### src/rtl/cmos_rgb565_axis.sv
`timescale 1ns/1ps
// cmos_rgb565_axis
//   Captures a DVP-style camera byte stream (two bytes per RGB565 pixel),
//   expands each pixel to RGB888 and presents it on an AXI4-Stream video
//   master with start-of-frame (tuser) and end-of-line (tlast) flags.
//   The camera cannot be stalled, so a small FIFO absorbs back-pressure;
//   if it overflows, the rest of the frame is dropped.
//
// Ports
//   cmos_pclk      camera pixel clock, the only clock
//   rst_n          asynchronous active-low reset
//   cmos_href      line valid
//   cmos_vsync     frame sync (VSYNC_POL = level during vertical blanking)
//   cmos_data      camera byte
//   m_axis_*       AXI4-Stream master, tdata = {R, G, B}
//   line_pixels    pixels pushed on the last completed captured line
//   frame_cnt      frame edges seen while running or dropping
//   overflow       sticky flag, set when a pixel is dropped
//   ovf_clr        clears overflow (a set in the same cycle wins)
//
// state | meaning
// SYNC  | waiting for the first frame edge after reset
// SKIP  | discarding settling frames
// RUN   | capturing pixels
// DROP  | FIFO overflowed, discard until the next frame edge
module cmos_rgb565_axis #(
  parameter bit VSYNC_POL   = 1'b1,
  parameter int SKIP_FRAMES = 2,
  parameter int FIFO_DEPTH  = 16,
  parameter int LINE_W      = 12
) (
  input  logic              cmos_pclk,
  input  logic              rst_n,
  input  logic              cmos_href,
  input  logic              cmos_vsync,
  input  logic [7:0]        cmos_data,
  output logic [23:0]       m_axis_tdata,
  output logic              m_axis_tvalid,
  input  logic              m_axis_tready,
  output logic              m_axis_tuser,
  output logic              m_axis_tlast,
  output logic [LINE_W-1:0] line_pixels,
  output logic [15:0]       frame_cnt,
  output logic              overflow,
  input  logic              ovf_clr
);
  localparam int AW = $clog2(FIFO_DEPTH);
  localparam logic [3:0] SKIP_N = 4'(SKIP_FRAMES);
  localparam logic [AW:0] DEPTH_N = (AW+1)'(FIFO_DEPTH);

  typedef enum logic [1:0] {ST_SYNC, ST_SKIP, ST_RUN, ST_DROP} state_t;

  // Input pipeline. vsync registers reset to the blanking level so a pin
  // already in blanking at release does not look like a frame edge.
  logic       href_r, href_d, vsync_r, vsync_d;
  logic [7:0] data_r;

  always_ff @(posedge cmos_pclk or negedge rst_n) begin
    if (!rst_n) begin
      href_r  <= 1'b0;
      href_d  <= 1'b0;
      vsync_r <= VSYNC_POL;
      vsync_d <= VSYNC_POL;
      data_r  <= '0;
    end else begin
      href_r  <= cmos_href;
      href_d  <= href_r;
      vsync_r <= cmos_vsync;
      vsync_d <= vsync_r;
      data_r  <= cmos_data;
    end
  end

  logic frame_edge, href_fall;
  assign frame_edge = (vsync_r == VSYNC_POL) && (vsync_d != VSYNC_POL);
  assign href_fall  = href_d && !href_r;

  // Byte assembly. A byte arriving on a frame edge starts a fresh pixel.
  logic        phase;
  logic [7:0]  byte0;
  logic        pix_done;
  logic [4:0]  r5, b5;
  logic [5:0]  g6;
  logic [23:0] rgb_new;

  assign pix_done = href_r && phase && !frame_edge;
  assign r5       = byte0[7:3];
  assign g6       = {byte0[2:0], data_r[7:5]};
  assign b5       = data_r[4:0];
  assign rgb_new  = {r5, r5[4:2], g6, g6[5:4], b5, b5[4:2]};

  always_ff @(posedge cmos_pclk or negedge rst_n) begin
    if (!rst_n) begin
      phase <= 1'b0;
      byte0 <= '0;
    end else begin
      if (!href_r)         phase <= 1'b0;
      else if (frame_edge) phase <= 1'b1;
      else                 phase <= !phase;
      if (href_r && (frame_edge || !phase)) byte0 <= data_r;
    end
  end

  // FIFO occupancy is needed by the control path to detect overflow.
  logic [AW:0]   cnt, cnt_n;
  logic [AW-1:0] wr_ptr, rd_ptr, rd_ptr_n;
  logic          full, pop;
  assign full = (cnt == DEPTH_N);
  assign pop  = m_axis_tvalid && m_axis_tready;

  // Control
  state_t      state, state_n;
  logic [3:0]  skip_cnt, skip_n;
  logic        sof_pend, sof_n;
  logic        hold_v, hold_v_n, hold_load;
  logic [23:0] hold_rgb;
  logic        push_req, push_last, push_ok, push_drop;
  logic        enter_run, frame_inc;
  logic [25:0] push_word;

  always_comb begin
    state_n   = state;
    skip_n    = skip_cnt;
    sof_n     = sof_pend;
    hold_v_n  = hold_v;
    hold_load = 1'b0;
    push_req  = 1'b0;
    push_last = 1'b0;
    enter_run = 1'b0;
    frame_inc = 1'b0;
    unique case (state)
      ST_SYNC: if (frame_edge) begin
        if (SKIP_FRAMES == 0) begin
          state_n   = ST_RUN;
          enter_run = 1'b1;
        end else begin
          state_n = ST_SKIP;
          skip_n  = '0;
        end
      end
      ST_SKIP: if (frame_edge) begin
        skip_n = skip_cnt + 4'd1;
        if (skip_n == SKIP_N) begin
          state_n   = ST_RUN;
          enter_run = 1'b1;
        end
      end
      ST_RUN: begin
        // End of line or frame flushes the held pixel as the line's last.
        if (frame_edge || href_fall) begin
          push_req  = hold_v;
          push_last = 1'b1;
          hold_v_n  = 1'b0;
        end else if (pix_done) begin
          push_req  = hold_v;
          hold_load = 1'b1;
          hold_v_n  = 1'b1;
        end
        if (frame_edge) begin
          frame_inc = 1'b1;
          enter_run = 1'b1;
        end
      end
      ST_DROP: if (frame_edge) begin
        state_n   = ST_RUN;
        frame_inc = 1'b1;
        enter_run = 1'b1;
      end
      default: state_n = ST_SYNC;
    endcase
    push_ok   = push_req && !full;
    push_drop = push_req && full;
    if (push_drop) begin
      hold_v_n  = 1'b0;
      hold_load = 1'b0;
      if (!frame_edge) state_n = ST_DROP;
    end
    if (push_ok)   sof_n = 1'b0;
    if (enter_run) sof_n = 1'b1;
  end

  assign push_word = {sof_pend, push_last, hold_rgb};

  logic [LINE_W-1:0] line_cnt;

  always_ff @(posedge cmos_pclk or negedge rst_n) begin
    if (!rst_n) begin
      state       <= ST_SYNC;
      skip_cnt    <= '0;
      sof_pend    <= 1'b0;
      hold_v      <= 1'b0;
      hold_rgb    <= '0;
      overflow    <= 1'b0;
      frame_cnt   <= '0;
      line_cnt    <= '0;
      line_pixels <= '0;
    end else begin
      state    <= state_n;
      skip_cnt <= skip_n;
      sof_pend <= sof_n;
      hold_v   <= hold_v_n;
      if (hold_load) hold_rgb <= rgb_new;
      if (push_drop)    overflow <= 1'b1;
      else if (ovf_clr) overflow <= 1'b0;
      if (frame_inc) frame_cnt <= frame_cnt + 16'd1;
      if (state == ST_RUN && href_fall)
        line_pixels <= (push_ok && line_cnt != '1) ? line_cnt + LINE_W'(1) : line_cnt;
      if (frame_edge || href_fall)       line_cnt <= '0;
      else if (push_ok && line_cnt != '1) line_cnt <= line_cnt + LINE_W'(1);
    end
  end

  // FIFO with a registered head. The head stays counted until it is
  // accepted, so the FIFO_DEPTH entries include the one on the bus.
  logic [25:0] mem [FIFO_DEPTH];

  assign cnt_n    = cnt + (AW+1)'(push_ok) - (AW+1)'(pop);
  assign rd_ptr_n = rd_ptr + AW'(pop);

  always_ff @(posedge cmos_pclk) begin
    if (push_ok) mem[wr_ptr] <= push_word;
  end

  always_ff @(posedge cmos_pclk or negedge rst_n) begin
    if (!rst_n) begin
      cnt           <= '0;
      wr_ptr        <= '0;
      rd_ptr        <= '0;
      m_axis_tvalid <= 1'b0;
      m_axis_tuser  <= 1'b0;
      m_axis_tlast  <= 1'b0;
      m_axis_tdata  <= '0;
    end else begin
      cnt           <= cnt_n;
      rd_ptr        <= rd_ptr_n;
      if (push_ok) wr_ptr <= wr_ptr + AW'(1);
      m_axis_tvalid <= (cnt_n != '0);
      if (cnt_n != '0) begin
        // Pushing into an otherwise empty FIFO: forward the new word.
        if (push_ok && cnt == (AW+1)'(pop))
          {m_axis_tuser, m_axis_tlast, m_axis_tdata} <= push_word;
        else
          {m_axis_tuser, m_axis_tlast, m_axis_tdata} <= mem[rd_ptr_n];
      end
    end
  end

endmodule
### config.mk
export PLATFORM = ihp-sg13g2
export DESIGN_NAME = cmos_rgb565_axis
export DESIGN_NICKNAME = d
export VERILOG_FILES = /design/src/rtl/cmos_rgb565_axis.sv
export SDC_FILE = /design/constraint.sdc
export NUM_CORES = 1
export LEC_CHECK = 0
export ABC_CLOCK_PERIOD_IN_PS = 3400
export BUFFER_PORTS_ARGS = -buffer_cell sg13g2_buf_2
export CAP_MARGIN = 20
export CORE_MARGIN = 20
export CORE_UTILIZATION = 23
export CTS_CLUSTER_SIZE = 6
export DETAILED_ROUTE_END_ITERATION = 10
export PLACE_DENSITY = 0.47
export SLEW_MARGIN = 10
export SYNTH_ARGS = -nofsm -noshare
export SYNTH_HDL_FRONTEND = slang
export SYNTH_SLANG_ARGS = --single-unit
export TNS_END_PERCENT = 10
### constraint.sdc
create_clock -name cmos_pclk -period 3.4 [get_ports cmos_pclk]
set_input_delay 0.51 -clock cmos_pclk [delete_from_list [all_inputs] [get_ports cmos_pclk]]
set_output_delay 0.51 -clock cmos_pclk [all_outputs]
set_load 0.01 [all_outputs]
==> results of run 1 <==
==> power by group through the flow <==
stage,clock network [mW],logic (mW),registers (mW)
final,5.89,3.57,7.43
after global routing,6.16,3.92,7.50
after CTS,5.97,3.59,7.46
after detailed placement,0,3.58,7.51
after global placement,0,3.57,7.49
after floorplan,0,2.61,7.28
==> routing by layer <==
metal | global-route usage | vias up
Metal5 | 0 | -
Metal4 | 0.000518 | 4
Metal3 | 0.0974 | 312
Metal2 | 0.128 | 6959
Metal1 | - | 7481
==> state kept, by name (all words and copies together), names as in the netlist, 5 cells and up <==
| signal | flops |
|---|---|
| mem | 288 |
| frame_cnt | 16 |
| hold_rgb | 16 |
| m_axis_tdata | 16 |
| line_cnt | 12 |
| line_pixels | 12 |
| byte0 | 8 |
| data_r | 8 |
| cnt | 5 |
==> synthesized netlist by cell type, drive strengths merged <==
cell type    n  area, um2
inv         38        210
xnor2       26        377
nor2        66        483
nor2b       17        161
a22oi       27        293
nand2b      54        490
or2         31        281
o21ai      131       1190
a21oi       88        798
nor4        14        174
nor3        23        259
nand2       84        613
nand4        9       98.0
or3          3       38.1
mux4        37       1410
and3         8        102
a221oi      69       1000
nand3       15        136
and2        57        517
a21o         6       76.2
tiehi        1       7.26
xor2        11        160
buf        212       2170
nand3b       1       12.7
mux2       394       7150
dfrbpq     406      19900
==> area by class of cell <==
class	instances	area (um2)	area share
Inverter	38	210	0.00472
Tie cell	288	2090	0.0468
Timing Repair Buffer	287	2210	0.0496
Clock inverter	1	7.26	0.000163
Multi-Input combinational cell	1171	15800	0.354
Clock buffer	97	4400	0.0986
Sequential cell	406	19900	0.446
==> worst max path at each step <==
stage,startpoint,to,depth (start not counted)
after floorplan,m_axis_tready,m_axis_tdata[3],9
after global placement,m_axis_tready,m_axis_tuser,9
after detailed placement,state[0],mem[14][21],6
after CTS,state[0],mem[14][23],6
after global routing,cnt[1],mem[14][25],6
final,state[0],mem[14][21],6
==> metrics by stage <==
stage | util | power [mW] | area, um2 | setup WS, ns
2_1_floorplan | - | 9.89 | 40200 | 1.62
3_3_place_gp | 0.247 | 11.1 | 40200 | 0.849
3_5_place_dp | 0.247 | 11.1 | 40200 | 0.739
4_1_cts | 0.274 | 17.0 | 44600 | 0.760
5_1_grt | 0.274 | 17.6 | 44600 | 0.534
6_report | 0.274 | 16.9 | 44600 | 0.855
==> cells by family after synthesis <==
kind of cell              synth area share
and+or+nand+nor                     0.0883
muxes                                0.225
xor gates and xnor gates            0.0141
buffers and inverters               0.0626
AOI/OAI and AO/OA                   0.0881
other                             0.000190
DFF                                  0.522
==> critical path, cell delays in order (launching register included) <==
cell	delay, ns
sg13g2_dfrbpq_1	0.23
sg13g2_nor2b_2	0.11
sg13g2_nand2_2	0.17
sg13g2_or3_1	0.27
sg13g2_nor4_1	1.00
sg13g2_buf_1	0.43
sg13g2_mux2_1	0.22
==> flow_summary_export.csv, run 1 <==
group,metric,value,unit
place,buffer_ports.inserted,69,
outcome,violations,"max-fanout violations",
routing,vias,14756,
final_layout,design.final.nets,2291,
sta,relSlewSlack,0.502,
routing,drt-pass1-iter-count,5,
sta,tns,0,ns
power_and_ir_drop,powerDensity,378,nW/um2
critical_path,timing.critical_path.required,3.62,ns
min_path,min-delay-start,"vsync_r",
global_routing,grt_util_all_layers,0.0559,
power_and_ir_drop,comb_power_share,0.211,
die,initial_utilization,0.234,
critical_path,critPathMaxFanout,7,
sta,grt_setup_unrepaired,"false",
die,io_count,70,
cts,post-cts-setup-buffer-count,0,
routing,detailroute.wirelength.metal3,41400,um
place,global_placement_routability_congestion,0.485,
routing,routed_wire_length_per_instance,37.8,um
power_and_ir_drop,leak_pwr,7670,nW
final_layout,layout.cells.most_common_list,"sg13g2_dfrbpq_1 (406), sg13g2_mux2_1 (394), sg13g2_tiehi (288)",
cts,cts_max_level,4,
final_layout,area_growth,17.1,%
yosys,synth_sequential_area_ratio,0.522,
critical_path,setup.worst_path.start_class,"register",
yosys,syn_area,38100,um2
yosys,synthesis.instances,1828,
sta,max_clock_freq,393,MHz
routing,metal4RoutedLength,1670,um
power_and_ir_drop,pwr-share-clk,0.349,
yosys,ys_seq_elements,406,
sta,max_fanout_violation_count,1,
global_routing,grt_max_degree,17,
routing,drt-metal2-wl,43400,um
power_and_ir_drop,sequentialPowerShare,0.440,
cts,cts-root-to-sink-buffers,3,
routing,total_routed_length,86500,um
cts,cts_tree,"done",
die,coreArea,163000,um2
routing,detail_route.drc_violations,0,
die,die_h,447,um
global_routing,grt_pass1_vias,15646,
die,chipWidth,447,um
routing,dr.max_layer_used,"Metal5",
die,dieArea,200000,um2
global_routing,grt_antenna_before_repair,1,
place,dpl.cell_count,2190,
critical_path,r2r-start,"state[0]",
die,std_cell_rows,106,
global_routing,gr-total-overflow,0,
routing,routed_vias_inst,6.45,
critical_path,reg_to_reg_endpoint,"mem[14][21]",
cts,ctsRootBufferMaster,"sg13g2_buf_16",
place,hpwl,65500,um
min_path,end_point_of_the_worst_hold_path,"vsync_d",
power_and_ir_drop,power.switching,4.17,mW
yosys,ys_types,36,
critical_path,setup.worst_path.end_class,"register",
die,n_tap_cell,0,
routing,remaining_number_of_nets_flagged_by_the_antenna_check_after_routing,0,
power_and_ir_drop,netSwitchingFraction,0.247,
sta,timing.final.max_slew_violations,0,
cts,tritoncts_num_sinks,406,
outcome,outcome,"finished with violations",
min_path,hold_path_class,"reg2reg",
min_path,hold_path_depth,0,
final_layout,drive_above_1_share,0.0809,
sta,final_min_period_over_clock_period,0.749,
final_layout,layout.cells.most_common,"sg13g2_dfrbpq_1",
final_layout,layout.cells.non_filler,2288,
cts,worst_skew_pair.late_latency,0.35,ns
critical_path,ff2ff_path_depth,6,
yosys,avgSynthCellArea,20.8,um2
routing,drtIter0Drc,611,
cts,cts_inserted_buffers,85,
critical_path,setup.worst_path.class,"reg2reg",
power_and_ir_drop,p_int,12.7,mW
critical_path,worst-endpoint-arrival,2.77,ns
flow_run,drv_cap,0,
sta,final_min_period,2.55,ns
critical_path,timing.reg2reg.setup_slack,0.85,ns
cts,cts_hold_repair.buffers,0,
power_and_ir_drop,peakVddDrop,0.00460,V
sta,max_slew.worst_pin.slew,1.25,ns
cts,clock_slew_at_reported_path_ffs,0.02,ns
sta,fin_worst_skew,0.0219,ns
final_layout,num-fill-cells,10741,
sta,final_hold_viol_count,0,
yosys,synth_warnings,1,
cts,cts.repair.resized,0,
final_layout,num_antenna_cells,0,
sta,hold_slack,0.216,ns
global_routing,grt_first_pass_wirelength,126000,um
sta,setup_viol_count_final,0,
(Power assumes the default switching activity.)
==> run 2: changes to the inputs <==
--- a/config.mk
+++ b/config.mk
@@ -5,7 +5,7 @@
 export SDC_FILE = /design/constraint.sdc
 export NUM_CORES = 1
 export LEC_CHECK = 0
-export ABC_CLOCK_PERIOD_IN_PS = 3400
+export ABC_CLOCK_PERIOD_IN_PS = 2660
 export BUFFER_PORTS_ARGS = -buffer_cell sg13g2_buf_2
 export CAP_MARGIN = 20
 export CORE_MARGIN = 20
==> constraint.sdc (replaced) <==
create_clock -name cmos_pclk -period 2.66 [get_ports cmos_pclk]
set_input_delay 0.399 -clock cmos_pclk [delete_from_list [all_inputs] [get_ports cmos_pclk]]
set_output_delay 0.399 -clock cmos_pclk [all_outputs]
set_load 0.01 [all_outputs]
==> run 2 against run 1 <==
  * The run still ends with max-fanout violations unresolved
  * Total power increased by 28%
  * Maximum frequency increased by 18%
  * Hold slack got worse by 0.062 ns
  * Clock-buffer cell count unchanged
  * Register-to-register slack got worse by 0.35 ns
  * Combinational power increased by 28%
  * Global-route usage about the same
  * Utilization increased by 0.18 points
  * Sequential power increased by 29%
  * Critical endpoint is now mem[1][14]
==> flow_summary_export.csv, run 2 (same netlist as run 1, synthesis figures left out) <==
group,metric,value,unit
final_layout,largest_register_ffs,288,
cts,worst_skew_pair.late_latency,0.34,ns
final_layout,layout.cells.most_common,"sg13g2_dfrbpq_1",
cts,cts_hold_repair.buffers,0,
routing,detail_route.drc_violations,0,
global_routing,grt_antenna_before_repair,0,
outcome,outcome,"finished with violations",
critical_path,setup.worst_path.start_class,"register",
sta,fin_worst_skew,0.0102,ns
global_routing,gr-total-overflow,0,
sta,tns,0,ns
outcome,violations,"max-fanout violations",
sta,setup_viol_count_final,0,
sta,grt_setup_unrepaired,"false",
critical_path,timing.reg2reg.setup_slack,0.50,ns
critical_path,r2r-start,"vsync_d",
die,initial_utilization,0.234,
critical_path,critPathMaxFanout,8,
cts,clock_slew_at_reported_path_ffs,0.02,ns
routing,routed_wire_length_per_instance,37.7,um
cts,cts-root-to-sink-buffers,3,
critical_path,ff2ff_path_depth,8,
sta,timing.final.max_slew_violations,0,
min_path,min-delay-start,"cmos_href",
critical_path,worst-endpoint-arrival,2.37,ns
routing,drtIter0Drc,677,
min_path,hold_path_class,"in2reg",
place,pre_cts_slack,0.426,ns
critical_path,setup.worst_path.end_class,"register",
critical_path,timing.critical_path.required,2.87,ns
cts,tritoncts_num_sinks,406,
power_and_ir_drop,powerDensity,482,nW/um2
routing,total_routed_length,87200,um
power_and_ir_drop,peakVddDrop,0.00730,V
final_layout,top_register,"mem",
power_and_ir_drop,totalPowerFinal,21.7,mW
min_path,hold_path_depth,1,
cts,cts_inserted_buffers,85,
global_routing,grt_first_pass_wirelength,128000,um
cts,post-cts-setup-buffer-count,0,
critical_path,setup.worst_path.class,"reg2reg",
place,global_placement_routability_congestion,0.489,
global_routing,grt_pass1_vias,15923,
cts,cts_max_level,4,
final_layout,num_antenna_cells,0,
sta,final_min_period,2.16,ns
sta,max_clock_freq,464,MHz
place,placed_cell_area,40500,um2
die,n_tap_cell,0,
sta,max_fanout_violation_count,1,
die,io_count,70,
place,hpwl,66800,um
critical_path,reg_to_reg_endpoint,"mem[1][14]",
sta,relSlewSlack,0.773,
final_layout,layout.cells.most_common_list,"sg13g2_dfrbpq_1 (406), sg13g2_mux2_1 (394), sg13g2_tiehi (288)",
final_layout,drive_above_1_share,0.0921,
place,buffer_ports.inserted,69,
routing,routed_vias_inst,6.37,
final_layout,design.final.nets,2315,
final_layout,post_route_standard_cell_area_excluding_fillers,44900,um2
routing,drt-pass1-iter-count,4,
flow_run,drv_cap,0,
cts,cts_tree,"done",
min_path,end_point_of_the_worst_hold_path,"href_r",
cts,ctsRootBufferMaster,"sg13g2_buf_16",
sta,final_min_period_over_clock_period,0.811,
die,die_h,447,um
die,dieArea,200000,um2
final_layout,area_growth,17.9,%
routing,remaining_number_of_nets_flagged_by_the_antenna_check_after_routing,0,
sta,hold_slack,0.154,ns
sta,final_hold_viol_count,0,
final_layout,num-fill-cells,10723,
sta,max_slew.worst_pin.slew,0.568,ns
cts,cts.repair.resized,0,
die,chipWidth,447,um
global_routing,grt_util_all_layers,0.0563,
die,coreArea,163000,um2
sta,final.setup.worst_slack,0.503,ns
routing,vias,14734,
global_routing,grt_max_degree,17,
die,std_cell_rows,106,
power_and_ir_drop,leak_pwr,7660,nW
[run 2: cell types whose count changed in the layout (fill, tap and decap cells not counted), sizes merged]
cell  previous run  this run
buf            384       408
[run 2: cell type report]
type	instances	area (um2)	share of cell area
clock inverters	1	7.26	0.000162
tie cells	288	2090	0.0465
inverters	38	210	0.00468
clock buffers	97	4400	0.0979
flip-flops and latches	406	19900	0.443
multi-input cells	1171	15800	0.352
repair buffers	311	2510	0.0558
[run 2: where the power goes]
group	total, mW	switching, mW	internal [mW]
combinational	4.57	2.63	1.94
clock	7.54	2.26	5.28
sequential	9.55	0.477	9.07
[run 2: worst max-delay path by stage]
| stage | from | slack, ns | endpoint | cells past startpoint |
|---|---|---|---|---|
| after CTS | href_r | 0.39 | mem[1][14] | 8 |
| final | vsync_d | 0.50 | mem[1][14] | 8 |
| after global routing | vsync_r | 0.26 | mem[1][14] | 8 |
| after floorplan | m_axis_tready | 0.99 | m_axis_tdata[3] | 9 |
| after global placement | href_r | 0.45 | mem[1][19] | 8 |
| after detailed placement | href_r | 0.43 | mem[1][13] | 8 |
[run 2: worst max-delay path, stage by stage (launching register included)]
cell	delay [ns]
sg13g2_dfrbpq_1	0.16
sg13g2_nor2b_2	0.11
sg13g2_nor3_1	0.47
sg13g2_or3_1	0.32
sg13g2_nor3_2	0.08
sg13g2_nand2_1	0.09
sg13g2_buf_1	0.31
sg13g2_buf_1	0.27
sg13g2_mux2_1	0.21
[run 2: metrics by stage]
step | util | std cells
after floorplan | - | 2115
after global placement | 0.249 | 2214
after detailed placement | 0.249 | 2214
after CTS | 0.276 | 2312
after global routing | 0.276 | 2312
final | 0.276 | 2312
[run 2: metal layers]
metal   global-route usage  vias up  wire length (um)
Metal1                   -     7512                 -
Metal2               0.130     6894             43700
Metal3              0.0976      313             41500
Metal4            0.000745       15              1940
Metal5                   0        -                68
